File: src/rtl/alu_issue_pkg.sv
// alu_issue_pkg: shared types and helpers for the ALU issue controller.
//   W / TAG_W    : operand width (ALU result is W+1 bits) and request tag width
//   op_e         : ALU opcode encoding
//   fifo_entry_t : one queued result {c, tag, ovf}
//   track_t      : one in-flight tracking stage {valid, tag, op}
//   calc_ovf     : signed overflow of a W-bit add/sub result held in W+1 bits
package alu_issue_pkg;

  localparam int W     = 4;
  localparam int TAG_W = 3;

  typedef enum logic [1:0] {
    OP_ADD    = 2'd0,
    OP_SUB    = 2'd1,
    OP_ROR_A  = 2'd2,
    OP_RXOR_B = 2'd3
  } op_e;

  typedef struct packed {
    logic [W:0]       c;
    logic [TAG_W-1:0] tag;
    logic             ovf;
  } fifo_entry_t;

  typedef struct packed {
    logic             valid;
    logic [TAG_W-1:0] tag;
    op_e              op;
  } track_t;

  // The result no longer fits W signed bits when the two top bits disagree.
  // Reductions produce 0/1 and can never overflow.
  function automatic logic calc_ovf(input op_e op, input logic [W:0] c);
    logic ovf_s;
    case (op)
      OP_ADD, OP_SUB: ovf_s = (c[W] != c[W-1]);
      default:        ovf_s = 1'b0;
    endcase
    return ovf_s;
  endfunction

endpackage

File: src/rtl/alu_rsp_fifo.sv
// alu_rsp_fifo: synchronous result FIFO, DEPTH entries (power of 2).
//   clk, reset      : clock, synchronous active-high reset (empties the FIFO)
//   wr_en, wr_data  : push an entry (ignored only when full with no pop)
//   rd_en, rd_data  : pop the head entry; rd_data is 0 while empty
//   count           : number of stored entries
// Push and pop in the same cycle are both performed.
module alu_rsp_fifo
  import alu_issue_pkg::*;
#(
  parameter int DEPTH = 4,
  parameter int CW    = $clog2(DEPTH + 1)
) (
  input  logic          clk,
  input  logic          reset,
  input  logic          wr_en,
  input  fifo_entry_t   wr_data,
  input  logic          rd_en,
  output fifo_entry_t   rd_data,
  output logic [CW-1:0] count
);

  localparam int AW = $clog2(DEPTH);

  fifo_entry_t   mem_r [DEPTH];
  logic [AW-1:0] wr_ptr_r;
  logic [AW-1:0] rd_ptr_r;
  logic [CW-1:0] count_r;
  logic          empty_s;
  logic          full_s;
  logic          do_rd_s;
  logic          do_wr_s;

  assign empty_s = (count_r == '0);
  assign full_s  = (count_r == CW'(DEPTH));
  assign do_rd_s = rd_en && !empty_s;
  // A pop in the same cycle frees the slot, so a full FIFO may still accept.
  assign do_wr_s = wr_en && (!full_s || do_rd_s);
  assign rd_data = empty_s ? '0 : mem_r[rd_ptr_r];
  assign count   = count_r;

  // Storage array write port; contents are don't-care while unoccupied.
  always_ff @(posedge clk) begin
    if (do_wr_s) begin
      mem_r[wr_ptr_r] <= wr_data;
    end
  end

  // Pointer and occupancy tracking.
  always_ff @(posedge clk) begin
    if (reset) begin
      wr_ptr_r <= '0;
      rd_ptr_r <= '0;
      count_r  <= '0;
    end else begin
      if (do_wr_s) begin
        wr_ptr_r <= wr_ptr_r + AW'(1);
      end
      if (do_rd_s) begin
        rd_ptr_r <= rd_ptr_r + AW'(1);
      end
      case ({do_wr_s, do_rd_s})
        2'b10:   count_r <= count_r + CW'(1);
        2'b01:   count_r <= count_r - CW'(1);
        default: count_r <= count_r;
      endcase
    end
  end

endmodule

File: src/rtl/alu_issue_ctrl.sv
// alu_issue_ctrl: initiator-side controller for the registered ALU.
//   clk, reset                 : clock, synchronous active-high reset
//   req_valid/req_ready        : request handshake with req_opcode/a/b/tag
//   alu_opcode/alu_a/alu_b     : registered operands towards the ALU
//   alu_c                      : ALU result, valid ALU_LAT cycles after operands
//   rsp_valid/rsp_ready        : in-order response handshake with rsp_c/tag/ovf
//   busy                       : an operation is in flight or a result is queued
// Requests are admitted only while FIFO entries + in-flight ops < DEPTH, so
// every in-flight op owns a reserved FIFO slot and no result is ever dropped.
module alu_issue_ctrl
  import alu_issue_pkg::*;
#(
  parameter int DEPTH   = 4,
  parameter int ALU_LAT = 1
) (
  input  logic             clk,
  input  logic             reset,
  input  logic             req_valid,
  output logic             req_ready,
  input  logic [1:0]       req_opcode,
  input  logic [W-1:0]     req_a,
  input  logic [W-1:0]     req_b,
  input  logic [TAG_W-1:0] req_tag,
  output logic [1:0]       alu_opcode,
  output logic [W-1:0]     alu_a,
  output logic [W-1:0]     alu_b,
  input  logic [W:0]       alu_c,
  output logic             rsp_valid,
  input  logic             rsp_ready,
  output logic [W:0]       rsp_c,
  output logic [TAG_W-1:0] rsp_tag,
  output logic             rsp_ovf,
  output logic             busy
);

  localparam int CW = $clog2(DEPTH + 1);

  track_t        pipe_r [ALU_LAT+1];
  logic [CW-1:0] inflight_r;
  logic [CW-1:0] fifo_count_s;
  logic [CW:0]   used_s;
  logic          accept_s;
  logic          wr_s;
  logic          pop_s;
  fifo_entry_t   wr_entry_s;
  fifo_entry_t   rd_entry_s;

  assign used_s    = {1'b0, fifo_count_s} + {1'b0, inflight_r};
  assign req_ready = !reset && (used_s < (CW+1)'(DEPTH));
  assign accept_s  = req_valid && req_ready;
  // The last tracking stage lines up with the cycle its C is on alu_c.
  assign wr_s      = pipe_r[ALU_LAT].valid;
  assign rsp_valid = (fifo_count_s != '0);
  assign pop_s     = rsp_valid && rsp_ready;
  assign busy      = (inflight_r != '0) || rsp_valid;

  assign wr_entry_s.c   = alu_c;
  assign wr_entry_s.tag = pipe_r[ALU_LAT].tag;
  assign wr_entry_s.ovf = calc_ovf(pipe_r[ALU_LAT].op, alu_c);

  assign rsp_c   = rd_entry_s.c;
  assign rsp_tag = rd_entry_s.tag;
  assign rsp_ovf = rd_entry_s.ovf;

  // Operand issue, in-flight tracking pipeline and in-flight count.
  always_ff @(posedge clk) begin
    if (reset) begin
      alu_opcode <= 2'd0;
      alu_a      <= '0;
      alu_b      <= '0;
      inflight_r <= '0;
      for (int i = 0; i <= ALU_LAT; i++) begin
        pipe_r[i] <= '0;
      end
    end else begin
      // Operands are only presented for the cycle after an accept.
      if (accept_s) begin
        alu_opcode <= req_opcode;
        alu_a      <= req_a;
        alu_b      <= req_b;
      end else begin
        alu_opcode <= 2'd0;
        alu_a      <= '0;
        alu_b      <= '0;
      end
      pipe_r[0].valid <= accept_s;
      pipe_r[0].tag   <= req_tag;
      pipe_r[0].op    <= op_e'(req_opcode);
      for (int i = 1; i <= ALU_LAT; i++) begin
        pipe_r[i] <= pipe_r[i-1];
      end
      // A FIFO write hands the op's reserved slot from in-flight to queued.
      case ({accept_s, wr_s})
        2'b10:   inflight_r <= inflight_r + CW'(1);
        2'b01:   inflight_r <= inflight_r - CW'(1);
        default: inflight_r <= inflight_r;
      endcase
    end
  end

  alu_rsp_fifo #(
    .DEPTH (DEPTH),
    .CW    (CW)
  ) u_fifo (
    .clk     (clk),
    .reset   (reset),
    .wr_en   (wr_s),
    .wr_data (wr_entry_s),
    .rd_en   (pop_s),
    .rd_data (rd_entry_s),
    .count   (fifo_count_s)
  );

endmodule

File: config.mk
export PLATFORM = asap7
export DESIGN_NAME = alu_issue_ctrl
export DESIGN_NICKNAME = d
export VERILOG_FILES = /design/src/rtl/alu_issue_pkg.sv /design/src/rtl/alu_rsp_fifo.sv /design/src/rtl/alu_issue_ctrl.sv
export SDC_FILE = /design/constraint.sdc
export NUM_CORES = 1
export LEC_CHECK = 0
export BUFFER_PORTS_ARGS = -buffer_cell BUFx3_ASAP7_75t_R
export CAP_MARGIN = 20
export CORE_ASPECT_RATIO = 2
export CORE_MARGIN = 2
export CORE_UTILIZATION = 37
export CORNER = BC
export DETAILED_ROUTE_END_ITERATION = 8
export SLEW_MARGIN = 20
export SYNTH_ARGS = -nofsm -noshare
export SYNTH_HDL_FRONTEND = slang
export SYNTH_SLANG_ARGS = --single-unit
File: constraint.sdc
# times in ps, capacitances in fF
create_clock -name clk -period 190 [get_ports clk]
set_input_delay 9.5 -clock clk [delete_from_list [all_inputs] [get_ports clk]]
set_output_delay 9.5 -clock clk [all_outputs]
set_load 2 [all_outputs]
==> results of run 1 <==
worst register-to-register path: cells and delay by family (launching register included):
kind,cells,stage delay (ps)
compound gates,2,54
flops,1,50
simple gates,3,63
flip-flops by register name (all words and copies together), names as in the netlist, named ones only:
register / count
alu_opcode: 2
inflight_r: 3
u_fifo.rd_ptr_r: 2
alu_b: 4
u_fifo.count: 3
u_fifo.wr_ptr_r: 2
alu_a: 4
pipe_r: 10
u_fifo.mem_r: 36
per-stage QoR:
step | utilization (%) | setup TNS, ps | hold slack (ps) | cell area [um2] | total power (uW)
floorplan | - | 0 | 9.51 | 43.4 | 918
global route | 50.0 | -78.8 | 1.06 | 57.2 | 1570
detailed placement | 43.6 | 0 | 20.8 | 49.9 | 965
finish | 50.0 | -24.4 | 0.819 | 57.2 | 1530
CTS | 49.7 | -3.00 | 1.34 | 56.8 | 1530
global placement | 43.6 | 0 | 20.6 | 49.9 | 960
where the power goes:
part	internal (uW)	leakage [uW]	total (uW)	switching (uW)
registers	645	0.0106	695	50.1
logic	172	0.0251	276	104
clock network	365	0.00233	558	193
total	1180	0.0380	1530	347
cells in the mapped netlist (4+ instances only):
master	number
DFFHQNx1	68
OR3x1	6
INVx1	47
AOI21x1	4
OAI21x1	5
OA211x2	20
XOR2x2	4
AO21x1	23
BUFx3	9
BUFx2	10
AND3x1	15
OA21x2	24
NAND2x1	38
AND2x2	13
AND4x1	6
NOR2x1	28
how the worst min path moves through the flow:
stage,to,slack [ps],depth (start not counted),startpoint
after floorplan,alu_a[0],10,1,req_a[0]
after global placement,alu_opcode[0],21,2,req_opcode[0]
after detailed placement,alu_a[2],21,2,req_a[2]
after CTS,pipe_r[0][5],1,3,req_valid
after global routing,pipe_r[0][5],1,3,req_valid
final,pipe_r[0][5],0.8,3,req_valid
routing by layer:
metal  up-vias  track usage [%]  routed length (um)
M1        1293                -                   -
M2        1589             8.80                 310
M3         142             9.44                 422
M4          23             2.50                  86
M5           0             1.30                  21
M6           0                0                   0
M7           -                0                   0
repair_timing:
item	CTS	global route
pin swaps	1	1
cloned	0	3
endpoints found under the setup margin	10	9
hold endpoints to repair	46	0
setup buffers	3	0
gates resized for setup	4	6
hold buffers	55	0
final cells by class:
class | instances | area share, %
Multi-Input combinational cell | 198 | 34.2
Clock buffer | 15 | 4.49
Sequential cell | 68 | 34.7
Inverter | 47 | 3.59
Tap cell | 112 | 5.71
Timing Repair Buffer | 116 | 17.3
cell families (layout without fill, tap and decap cells):
family,count (synthesis),after routing,synth area share [%]
and+or+nand+nor,113,113,23.7
AOI/OAI and AO/OA,78,78,18.8
buffers and inverters,69,178,9.24
DFF,68,68,45.7
xor gates and xnor gates,7,7,2.59
==> summary.md, run 1 <==
| Metric | Value |
|---|---|
| Outcome | finished, violations left |
| Violated checks | negative setup slack |
| First-pass GRT wire length | 1.33 mm |
| CTS clock-pin slew for the worst setup and hold paths | 16 ps |
| Number of I/O pins | 44 |
| Arrival @ worst endpoint | 184 ps |
| GP Congestion | 0.535 |
| Core Box Area | 114 um2 |
| Overflow left after global routing | 0 |
| Syn-to-layout area delta | 31.8% |
| Cells after DPL | 481 |
| Crit path max fanout | 9 |
| Final WS setup | -3.65 ps |
| Worst path cell trace | BUFx6f > NAND2x1 > OA211x2 > OA21x2 > BUFx3 |
| Clock tree root buffer cell | BUFx4 |
| Register-to-register setup slack | 15 ps |
| Kind of critical path | flop to primary output |
| Mapped cell area | 43.4 um2 |
| Clock sinks | 68 |
| Area of the die | 225 um2 |
| IO buf count | 43 |
| Top_reg_cell synth | DFFHQNx1 |
| CTS tree | done |
| Yosys cell types | 24 |
| Synth top area share | 45.7% |
| Largest net degree at the start of global routing | 37 |
| Syn Area/Cell | 0.130 um2 |
| Ys async rst share | 0% |
| CTS buffer count | 9 |
| Slew @ Worst Pin | 43.0 ps |
| Post-Route WL | 841 um |
| Crit start category | flop |
| Max Slew Vio Count | 0 |
| Crit end category | primary output |
| Max Clock Skew | 2.85 ps |
| Detail Placement HPWL | 559 um |
| Leakage power | 0.0380 uW |
| Net Count, Synth | 357 |
| Sequential-to-total area share from yosys stat | 45.7% |
| DRC | 0 |
| Share of layout cells above drive strength 1 | 44.8% |
| Worst slew margin | 86.6% |
| Yosys top cell by area | DFFHQNx1 |
| Routed wire per std cell | 1.51 um |
| RSZ-0062 raised after global routing | yes |
| Post-synthesis register bit count | 68 |
| Die height | 19.3 um |
| Worst vdd ir | 5.96 mV |
| Commonest non-fill, non-tap cell in the layout | DFFHQNx1 |
| Pwr dens | 26700 nW/um2 |
| Vias in the first global route | 2876 |
| Clock Latency Late Sink | 46 ps |
| Final setup viols | 9 |
| Post-route clock period utilization | 102% |
| Gr usage total | 4.54% |
| Clock tree buffer depth | 2 |
| Routed via count | 3047 |
| Synth Instances | 335 |
| Reg area | 19.9 um2 |
| Crit path to | rsp_c[4] |
| Largest cells by area after synthesis | DFFHQNx1 (46%), NAND2x1 (7.7%), NOR2x1 (5.6%), OA21x2 (5.6%), OA211x2 (5.4%) |
| Max Clk Rate | 5160 MHz |
| Num rows | 56 |
| Buf/Inv on CP | 2 |
| FF-to-FF Start | u_fifo.count[1] |
| Instance count on the critical path | 5 |
| CP delay by family, top | flip-flops |
| Vias per cell | 5.48 |
| Yosys warnings | 1 |
| Slowest-stage cell, CP | DFFHQNx2 |
| Critical Path RT | 181 ps |
| Post-layout nets | 462 |
| Critical Path Max Stage Delay | 52 ps |
| Iter 0 DRT Violations | 47 |
| Antenna Cells | 0 |
| Fillers | 608 |
| R2R depth | 5 |
| Fin. Hold Viols | 0 |
| Dpl ws | 11.3 ps |
| Detail Route Antenna Nets | 0 |
| H-tree Lvls | 3 |
| Min-Delay Path Class | input pin to flop |
| Multi-input combinational cell area | 19.6 um2 |
| Final cell count without fillers | 556 |
| Initial core utilization | 38.0% |
| Die W | 11.7 um |
| Reg-to-Reg End | inflight_r[2] |
| Minimum clock period | 194 ps |
| Most frequent cells in the layout | DFFHQNx1 (66), BUFx2 (56), BUFx3 (52) |
| Pre-antenna DRT Iters | 4 |
| Max-cap violation count | 0 |
Note: power is estimated with default switching activity, not from simulation.
==> run 2: changes to the inputs <==
Settings changed: CTS_BUF_LIST set to BUFx8_ASAP7_75t_R BUFx16f_ASAP7_75t_R.
==> run 2 against run 1 <==
The flow now finishes without violations. Combinational power barely moved. Register-to-register slack got worse by 5 ps. Core utilization fell by 0.55 points. Clock power fell by 7.7%. Highest routed layer unchanged.
==> summary.md, run 2 (same netlist as run 1, synthesis figures left out) <==
| Metric | Value |
|---|---|
| Outcome | finished clean (was finished, violations left) |
| Pwr dens | 26300 nW/um2 (was 26700 nW/um2) |
| Minimum clock period | 185 ps (was 194 ps) |
| Max Clock Skew | 2.68 ps (was 2.85 ps) |
| H-tree Lvls | 3 (unchanged) |
| Min-Delay Path Class | input pin to flop (unchanged) |
| Clock tree root buffer cell | BUFx8 (was BUFx4) |
| Most frequent cells in the layout | DFFHQNx1 (67), BUFx3 (57), BUFx2 (50) (was DFFHQNx1 (66), BUFx2 (56), BUFx3 (52)) |
| Critical Path Max Stage Delay | 39 ps (was 52 ps) |
| Worst slew margin | 86.9% (was 86.6%) |
| CTS buffer count | 9 (unchanged) |
| DRC | 0 (unchanged) |
| Detail Route Antenna Nets | 0 (unchanged) |
| Clock Latency Late Sink | 40 ps (was 46 ps) |
| RSZ-0062 raised after global routing | yes (unchanged) |
| Syn-to-layout area delta | 30.4% (was 31.8%) |
| Cells after DPL | 481 (unchanged) |
| Worst vdd ir | 5.43 mV (was 5.96 mV) |
| Slew @ Worst Pin | 42.0 ps (was 43.0 ps) |
| Clock tree buffer depth | 2 (unchanged) |
| Final WS setup | 4.78 ps (was -3.65 ps) |
| Max Clk Rate | 5400 MHz (was 5160 MHz) |
| Final cell count without fillers | 552 (was 556) |
| Finished Core Util | 49.5% (was 50.0%) |
| Max-cap violation count | 0 (unchanged) |
| Final instance area | 56.6 um2 (was 57.2 um2) |
| CTS tree | done (unchanged) |
| Die W | 11.7 um (unchanged) |
| Area of the die | 225 um2 (unchanged) |
| Critical Path RT | 181 ps (about the same) |
| Fin. Hold Viols | 0 (unchanged) |
| Number of I/O pins | 44 (unchanged) |
| Dpl ws | 11.3 ps (unchanged) |
| Top sig layer | M5 (unchanged) |
| Overflow left after global routing | 0 (unchanged) |
| Top reg by flops | u_fifo.mem_r (unchanged) |
| Initial core utilization | 38.0% (unchanged) |
| Clock sinks | 68 (unchanged) |
| Kind of critical path | flop to primary output (unchanged) |
| GP Congestion | 0.535 (unchanged) |
| Antenna Cells | 0 (unchanged) |
| Crit start category | flop (unchanged) |
| Max Slew Vio Count | 0 (unchanged) |
| Post-route clock period utilization | 97.5% (was 102%) |
| Post-Route WL | 826 um (was 841 um) |
| Iter 0 DRT Violations | 54 (was 47) |
| Vias per cell | 5.52 (was 5.48) |
| Slowest-stage cell, CP | DFFHQNx1 (was DFFHQNx2) |
| M4 routed WL | 87 um (was 86 um) |
| Largest net degree at the start of global routing | 37 (unchanged) |
| Core Box Area | 114 um2 (unchanged) |
| Die height | 19.3 um (unchanged) |
| Routed wire per std cell | 1.50 um (was 1.51 um) |
| Routed via count | 3049 (was 3047) |
| Leakage power | 0.0372 uW (was 0.0380 uW) |
| Pre-antenna DRT Iters | 4 (unchanged) |
| Commonest non-fill, non-tap cell in the layout | DFFHQNx1 (unchanged) |
| Crit path max fanout | 36 (was 9) |
| Final setup viols | 0 (was 9) |
| Crit end category | primary output (unchanged) |
| Arrival @ worst endpoint | 176 ps (was 184 ps) |
| Flip-flop count of the largest register after layout | 36 (unchanged) |
| Detail Placement HPWL | 559 um (unchanged) |
| First-pass GRT wire length | 1.33 mm (about the same) |
| Largest registers | u_fifo.mem_r: 36 flops, pipe_r: 10 flops (unchanged) |
| Vias in the first global route | 2849 (was 2876) |
| Gr usage total | 4.59% (was 4.54%) |
| Worst path cell trace | BUFx10 > NAND2x1 > OA211x2 > OA21x2 > BUFx3 (was BUFx6f > NAND2x1 > OA211x2 > OA21x2 > BUFx3) |
| Placed Area | 49.9 um2 (unchanged) |
| M2 WL | 307 um (was 310 um) |
| IO buf count | 43 (unchanged) |
| Post-layout nets | 458 (was 462) |
| Share of layout cells above drive strength 1 | 43.9% (was 44.8%) |
| Num rows | 56 (unchanged) |
| Hold_ws | 1.34 ps (was 0.819 ps) |
| M3 WL post-DR | 406 um (was 422 um) |
| CTS clock-pin slew for the worst setup and hold paths | 11 ps (was 16 ps) |
run 2: layout make-up:
cell class	count	area (um2)
inverters	47	2.06
well taps	112	3.27
repair buffers	112	9.42
fillers	601	57.7
multi-input cells	198	19.6
clock inverters	4	0.219
flip-flops and latches	68	19.8
clock buffers	11	2.22
run 2: critical path, delay by kind of cell (launching register included):
kind                   cells  cell delay (ps)
AOI/OAI and AO/OA          2               43
DFF                        1               39
buffers and inverters      2               38
and+or+nand+nor            1                9
run 2: per-stage QoR:
step	power (uW)	TNS, ps
after global placement	960	0
final	1490	0
after floorplan	918	0
after CTS	1490	0
after global routing	1530	-2.37
after detailed placement	965	0
run 2: worst paths after layout:
kind / startpoint / slack (ps) / end / cells after the start
max: flop / 5 / rsp_tag[1] / 5
min: rsp_ready / 1 / u_fifo.rd_ptr_r[0] / 3
max reg2reg: u_fifo.count[1] / 10 / inflight_r[2] / 6
min reg2reg: pipe_r[0][5] / 31 / pipe_r[0][11] / 1
run 2: power breakdown:
group          internal, uW  switching, uW
clock network           314            201
registers               648           50.1
logic                   170            104
total                  1130            355
run 2: layer usage:
metal  vias to the layer above  GRT usage [%]
M1                        1285              -
M2                        1610           8.80
M3                         128           9.55
M4                          26           2.56
M5                           0           1.42
M6                           0              0
M7                           -              0
run 2: repair_timing:
item | 4_1_cts | 5_1_grt
gates resized for setup | 1 | 1
hold buffers | 50 | 0
setup buffers | 3 | 4
endpoints found under the setup margin | 7 | 8
pin swaps | 0 | 1
endpoints found under the hold margin | 46 | 0
==> run 3: changes to the inputs <==
Settings changed: ABC_AREA set to 1.
Clock period 190 ps to 215 ps, I/O delays scaled along.
==> run 3 against run 2 <==
Hold slack better by 1.4 ps. Cell count down 6.2%. Critical path type unchanged. Critical endpoint is now rsp_ovf. Clock-buffer cell count up 1. Sequential share of layout area up 1.7 points. Critical path depth unchanged. Largest power group unchanged. First-iteration DRC count up 31%. Synthesized cell count down 4.5%.
==> summary.md, run 3 <==
| Metric | Value |
|---|---|
| Outcome | finished clean (unchanged) |
| CTS clock-pin slew for the worst setup and hold paths | 12 ps (was 11 ps) |
| Area of the die | 223 um2 (was 225 um2) |
| Top reg by flops | u_fifo.mem_r (unchanged) |
| Commonest non-fill, non-tap cell in the layout | AO21x1 (was DFFHQNx1) |
| Post-route clock period utilization | 95.1% |
| Slowest-stage cell, CP | INVx1 (was DFFHQNx1) |
| Sequential-to-total area share from yosys stat | 46.2% (was 45.7%) |
| Core Box Area | 112 um2 (was 114 um2) |
| Antenna Cells | 0 (unchanged) |
| Worst vdd ir | 4.54 mV (was 5.43 mV) |
| Worst path cell trace | INVx1 > AO21x1 > AO21x1 > AOI21x1 > BUFx3 (was BUFx10 > NAND2x1 > OA211x2 > OA21x2 > BUFx3) |
| Synth Instances | 320 (was 335) |
| Pre-antenna DRT Iters | 2 (was 4) |
| Dpl ws | 22.4 ps (was 11.3 ps) |
| Max Clock Skew | 2.08 ps (was 2.68 ps) |
| Detail Placement HPWL | 619 um (was 559 um) |
| Clock Latency Late Sink | 40 ps (about the same) |
| Max-cap violation count | 0 (unchanged) |
| Crit end category | primary output (unchanged) |
| CTS tree | done (unchanged) |
| CTS buffer count | 9 (unchanged) |
| Minimum clock period | 204 ps |
| Hold_ws | 2.73 ps (was 1.34 ps) |
| Net Count, Synth | 342 (was 357) |
| Mapped cell area | 43.0 um2 (was 43.4 um2) |
| Critical Path RT | 204 ps (was 181 ps) |
| DRC | 0 (unchanged) |
| Post-synthesis register bit count | 68 (unchanged) |
| Largest net degree at the start of global routing | 20 (was 37) |
| Ys async rst share | 0% (unchanged) |
| Worst slew margin | 70.3% (was 86.9%) |
| Arrival @ worst endpoint | 194 ps (was 176 ps) |
| Clock tree root buffer cell | BUFx8 (unchanged) |
| Top-count cell post-synth | AO21x1 (was DFFHQNx1) |
| Iter 0 DRT Violations | 71 (was 54) |
| RSZ-0062 raised after global routing | no (was yes) |
| First-pass GRT wire length | 1.33 mm (about the same) |
| Largest registers | u_fifo.mem_r: 36 flops, pipe_r: 10 flops (unchanged) |
| H-tree Lvls | 3 (unchanged) |
| Overflow left after global routing | 0 (unchanged) |
| Pwr dens | 26100 nW/um2 (was 26300 nW/um2) |
| Largest cells by area after synthesis | DFFHQNx1 (46%), AO21x1 (15%), NOR2x1 (12%), AND2x2 (4.3%), INVx1 (3.0%) (was DFFHQNx1 (46%), NAND2x1 (7.7%), NOR2x1 (5.6%), OA21x2 (5.6%), OA211x2 (5.4%)) |
| Final setup viols | 0 (unchanged) |
| Syn Area/Cell | 0.134 um2 (was 0.130 um2) |
| Share of layout cells above drive strength 1 | 35.0% (was 43.9%) |
| Initial core utilization | 38.3% (was 38.0%) |
| Routed via count | 2744 (was 3049) |
| Detail Route Antenna Nets | 0 (unchanged) |
| Flip-flop count of the largest register after layout | 36 (unchanged) |
| Number of I/O pins | 44 (unchanged) |
| Setup TNS | 0 ps (unchanged) |
| Post-layout nets | 425 (was 458) |
| Yosys top cell by area | DFFHQNx1 (unchanged) |
| Leakage power | 0.0327 uW (was 0.0372 uW) |
| GP Congestion | 0.538 (was 0.535) |
| Finished Core Util | 48.0% (was 49.5%) |
| Most frequent cells in the layout | AO21x1 (73), DFFHQNx1 (68), NOR2x1 (58) (was DFFHQNx1 (67), BUFx3 (57), BUFx2 (50)) |
| Syn-to-layout area delta | 25.4% (was 30.4%) |
| Top_reg_cell synth | DFFHQNx1 (unchanged) |
| Synth top cells by count | AO21x1 (73), DFFHQNx1 (68), NOR2x1 (58) (was DFFHQNx1 (68), INVx1 (47), NAND2x1 (38)) |
| Vias per cell | 5.30 (was 5.52) |
| IO buf count | 43 (unchanged) |
| Max Slew Vio Count | 0 (unchanged) |
| Crit start category | flop (unchanged) |
| Routed wire per std cell | 1.60 um (was 1.50 um) |
| Die W | 11.6 um (was 11.7 um) |
| Critical Path Max Stage Delay | 41 ps (was 39 ps) |
| Fin. Hold Viols | 0 (unchanged) |
| Yosys cell types | 23 (was 24) |
| Synth top area share | 46.2% (was 45.7%) |
| Crit path max fanout | 18 (was 36) |
| Vias in the first global route | 2771 (was 2849) |
| Slew @ Worst Pin | 95.1 ps (was 42.0 ps) |
| Kind of critical path | flop to primary output (unchanged) |
| Max Clk Rate | 4890 MHz |
| R2R depth | 6 (unchanged) |
| Post_cts resized | 0 (was 1) |
| Die height | 19.2 um (was 19.3 um) |
| Post-Route WL | 830 um (was 826 um) |
| Min-Delay Path Class | input pin to flop (unchanged) |
| Gr usage total | 4.73% (was 4.59%) |
| Yosys warnings | 1 (unchanged) |
| Clock sinks | 68 (unchanged) |
| WHS Path Cells | 3 (unchanged) |
| Final WS setup | 10.6 ps (was 4.78 ps) |
| Top cell by count, worst path | AO21x1 |
| Num rows | 55 (was 56) |
| Clock tree buffer depth | 2 (unchanged) |
run 3: routing by layer:
layer | GRT usage (%) | up-vias | part of all wire, % | wire length (um)
M6 | 0 | 0 | 0 | 0
M1 | - | 1191 | - | -
M5 | 1.94 | 0 | 3.7 | 31
M4 | 1.80 | 29 | 5.3 | 44
M7 | 0 | - | 0 | 0
M2 | 8.12 | 1446 | 35 | 289
M3 | 10.9 | 78 | 56 | 465
run 3: cell type report:
class,count,area (um2)
fill,608,58.4
sequential,68,19.8
multi-input combinational,204,19.4
timing repair buffer,89,7.23
tap,110,3.21
clock buffer,12,2.39
inverter,31,1.43
clock inverter,4,0.306
run 3: critical path: cells and delay by family (launching register included):
kind	cells	cell delay, ps
flops	1	39
compound gates	3	56
buf+inv	2	57
run 3: what timing repair did:
item / CTS / global route
setup endpoints to repair: 0 / 0
hold buffers: 38 / 0
setup buffers: 0 / 0
endpoints found under the hold margin: 41 / 0
run 3: through the flow:
step / instances / total power, uW / instance area (um2)
2_1_floorplan: 320 / 855 / 43.0
3_3_place_gp: 464 / 914 / 48.4
3_5_place_dp: 464 / 915 / 48.4
4_1_cts: 518 / 1420 / 53.8
5_1_grt: 518 / 1450 / 53.8
6_report: 518 / 1410 / 53.8
run 3: cell families after synthesis:
group                     share of synthesized area (%)
xor gates and xnor gates                           1.87
buffers and inverters                              8.55
AOI/OAI and AO/OA                                  20.6
and+or+nand+nor                                    22.8
DFF                                                46.2
run 3: report_power, final:
group | switching, uW | total, uW | internal (uW)
Combinational | 135 | 299 | 164
Sequential | 42.5 | 614 | 571
Clock | 191 | 494 | 303
run 3: final timing paths:
| path | slack (ps) | startpoint | end |
|---|---|---|---|
| worst max-delay path | 11 | flop | rsp_ovf |
| worst min-delay path | 3 | reset | pipe_r[0][10] |
| worst max register to register | 28 | u_fifo.count[1] | u_fifo.mem_r[0][3] |
| worst min register to register | 31 | pipe_r[0][5] | pipe_r[0][11] |
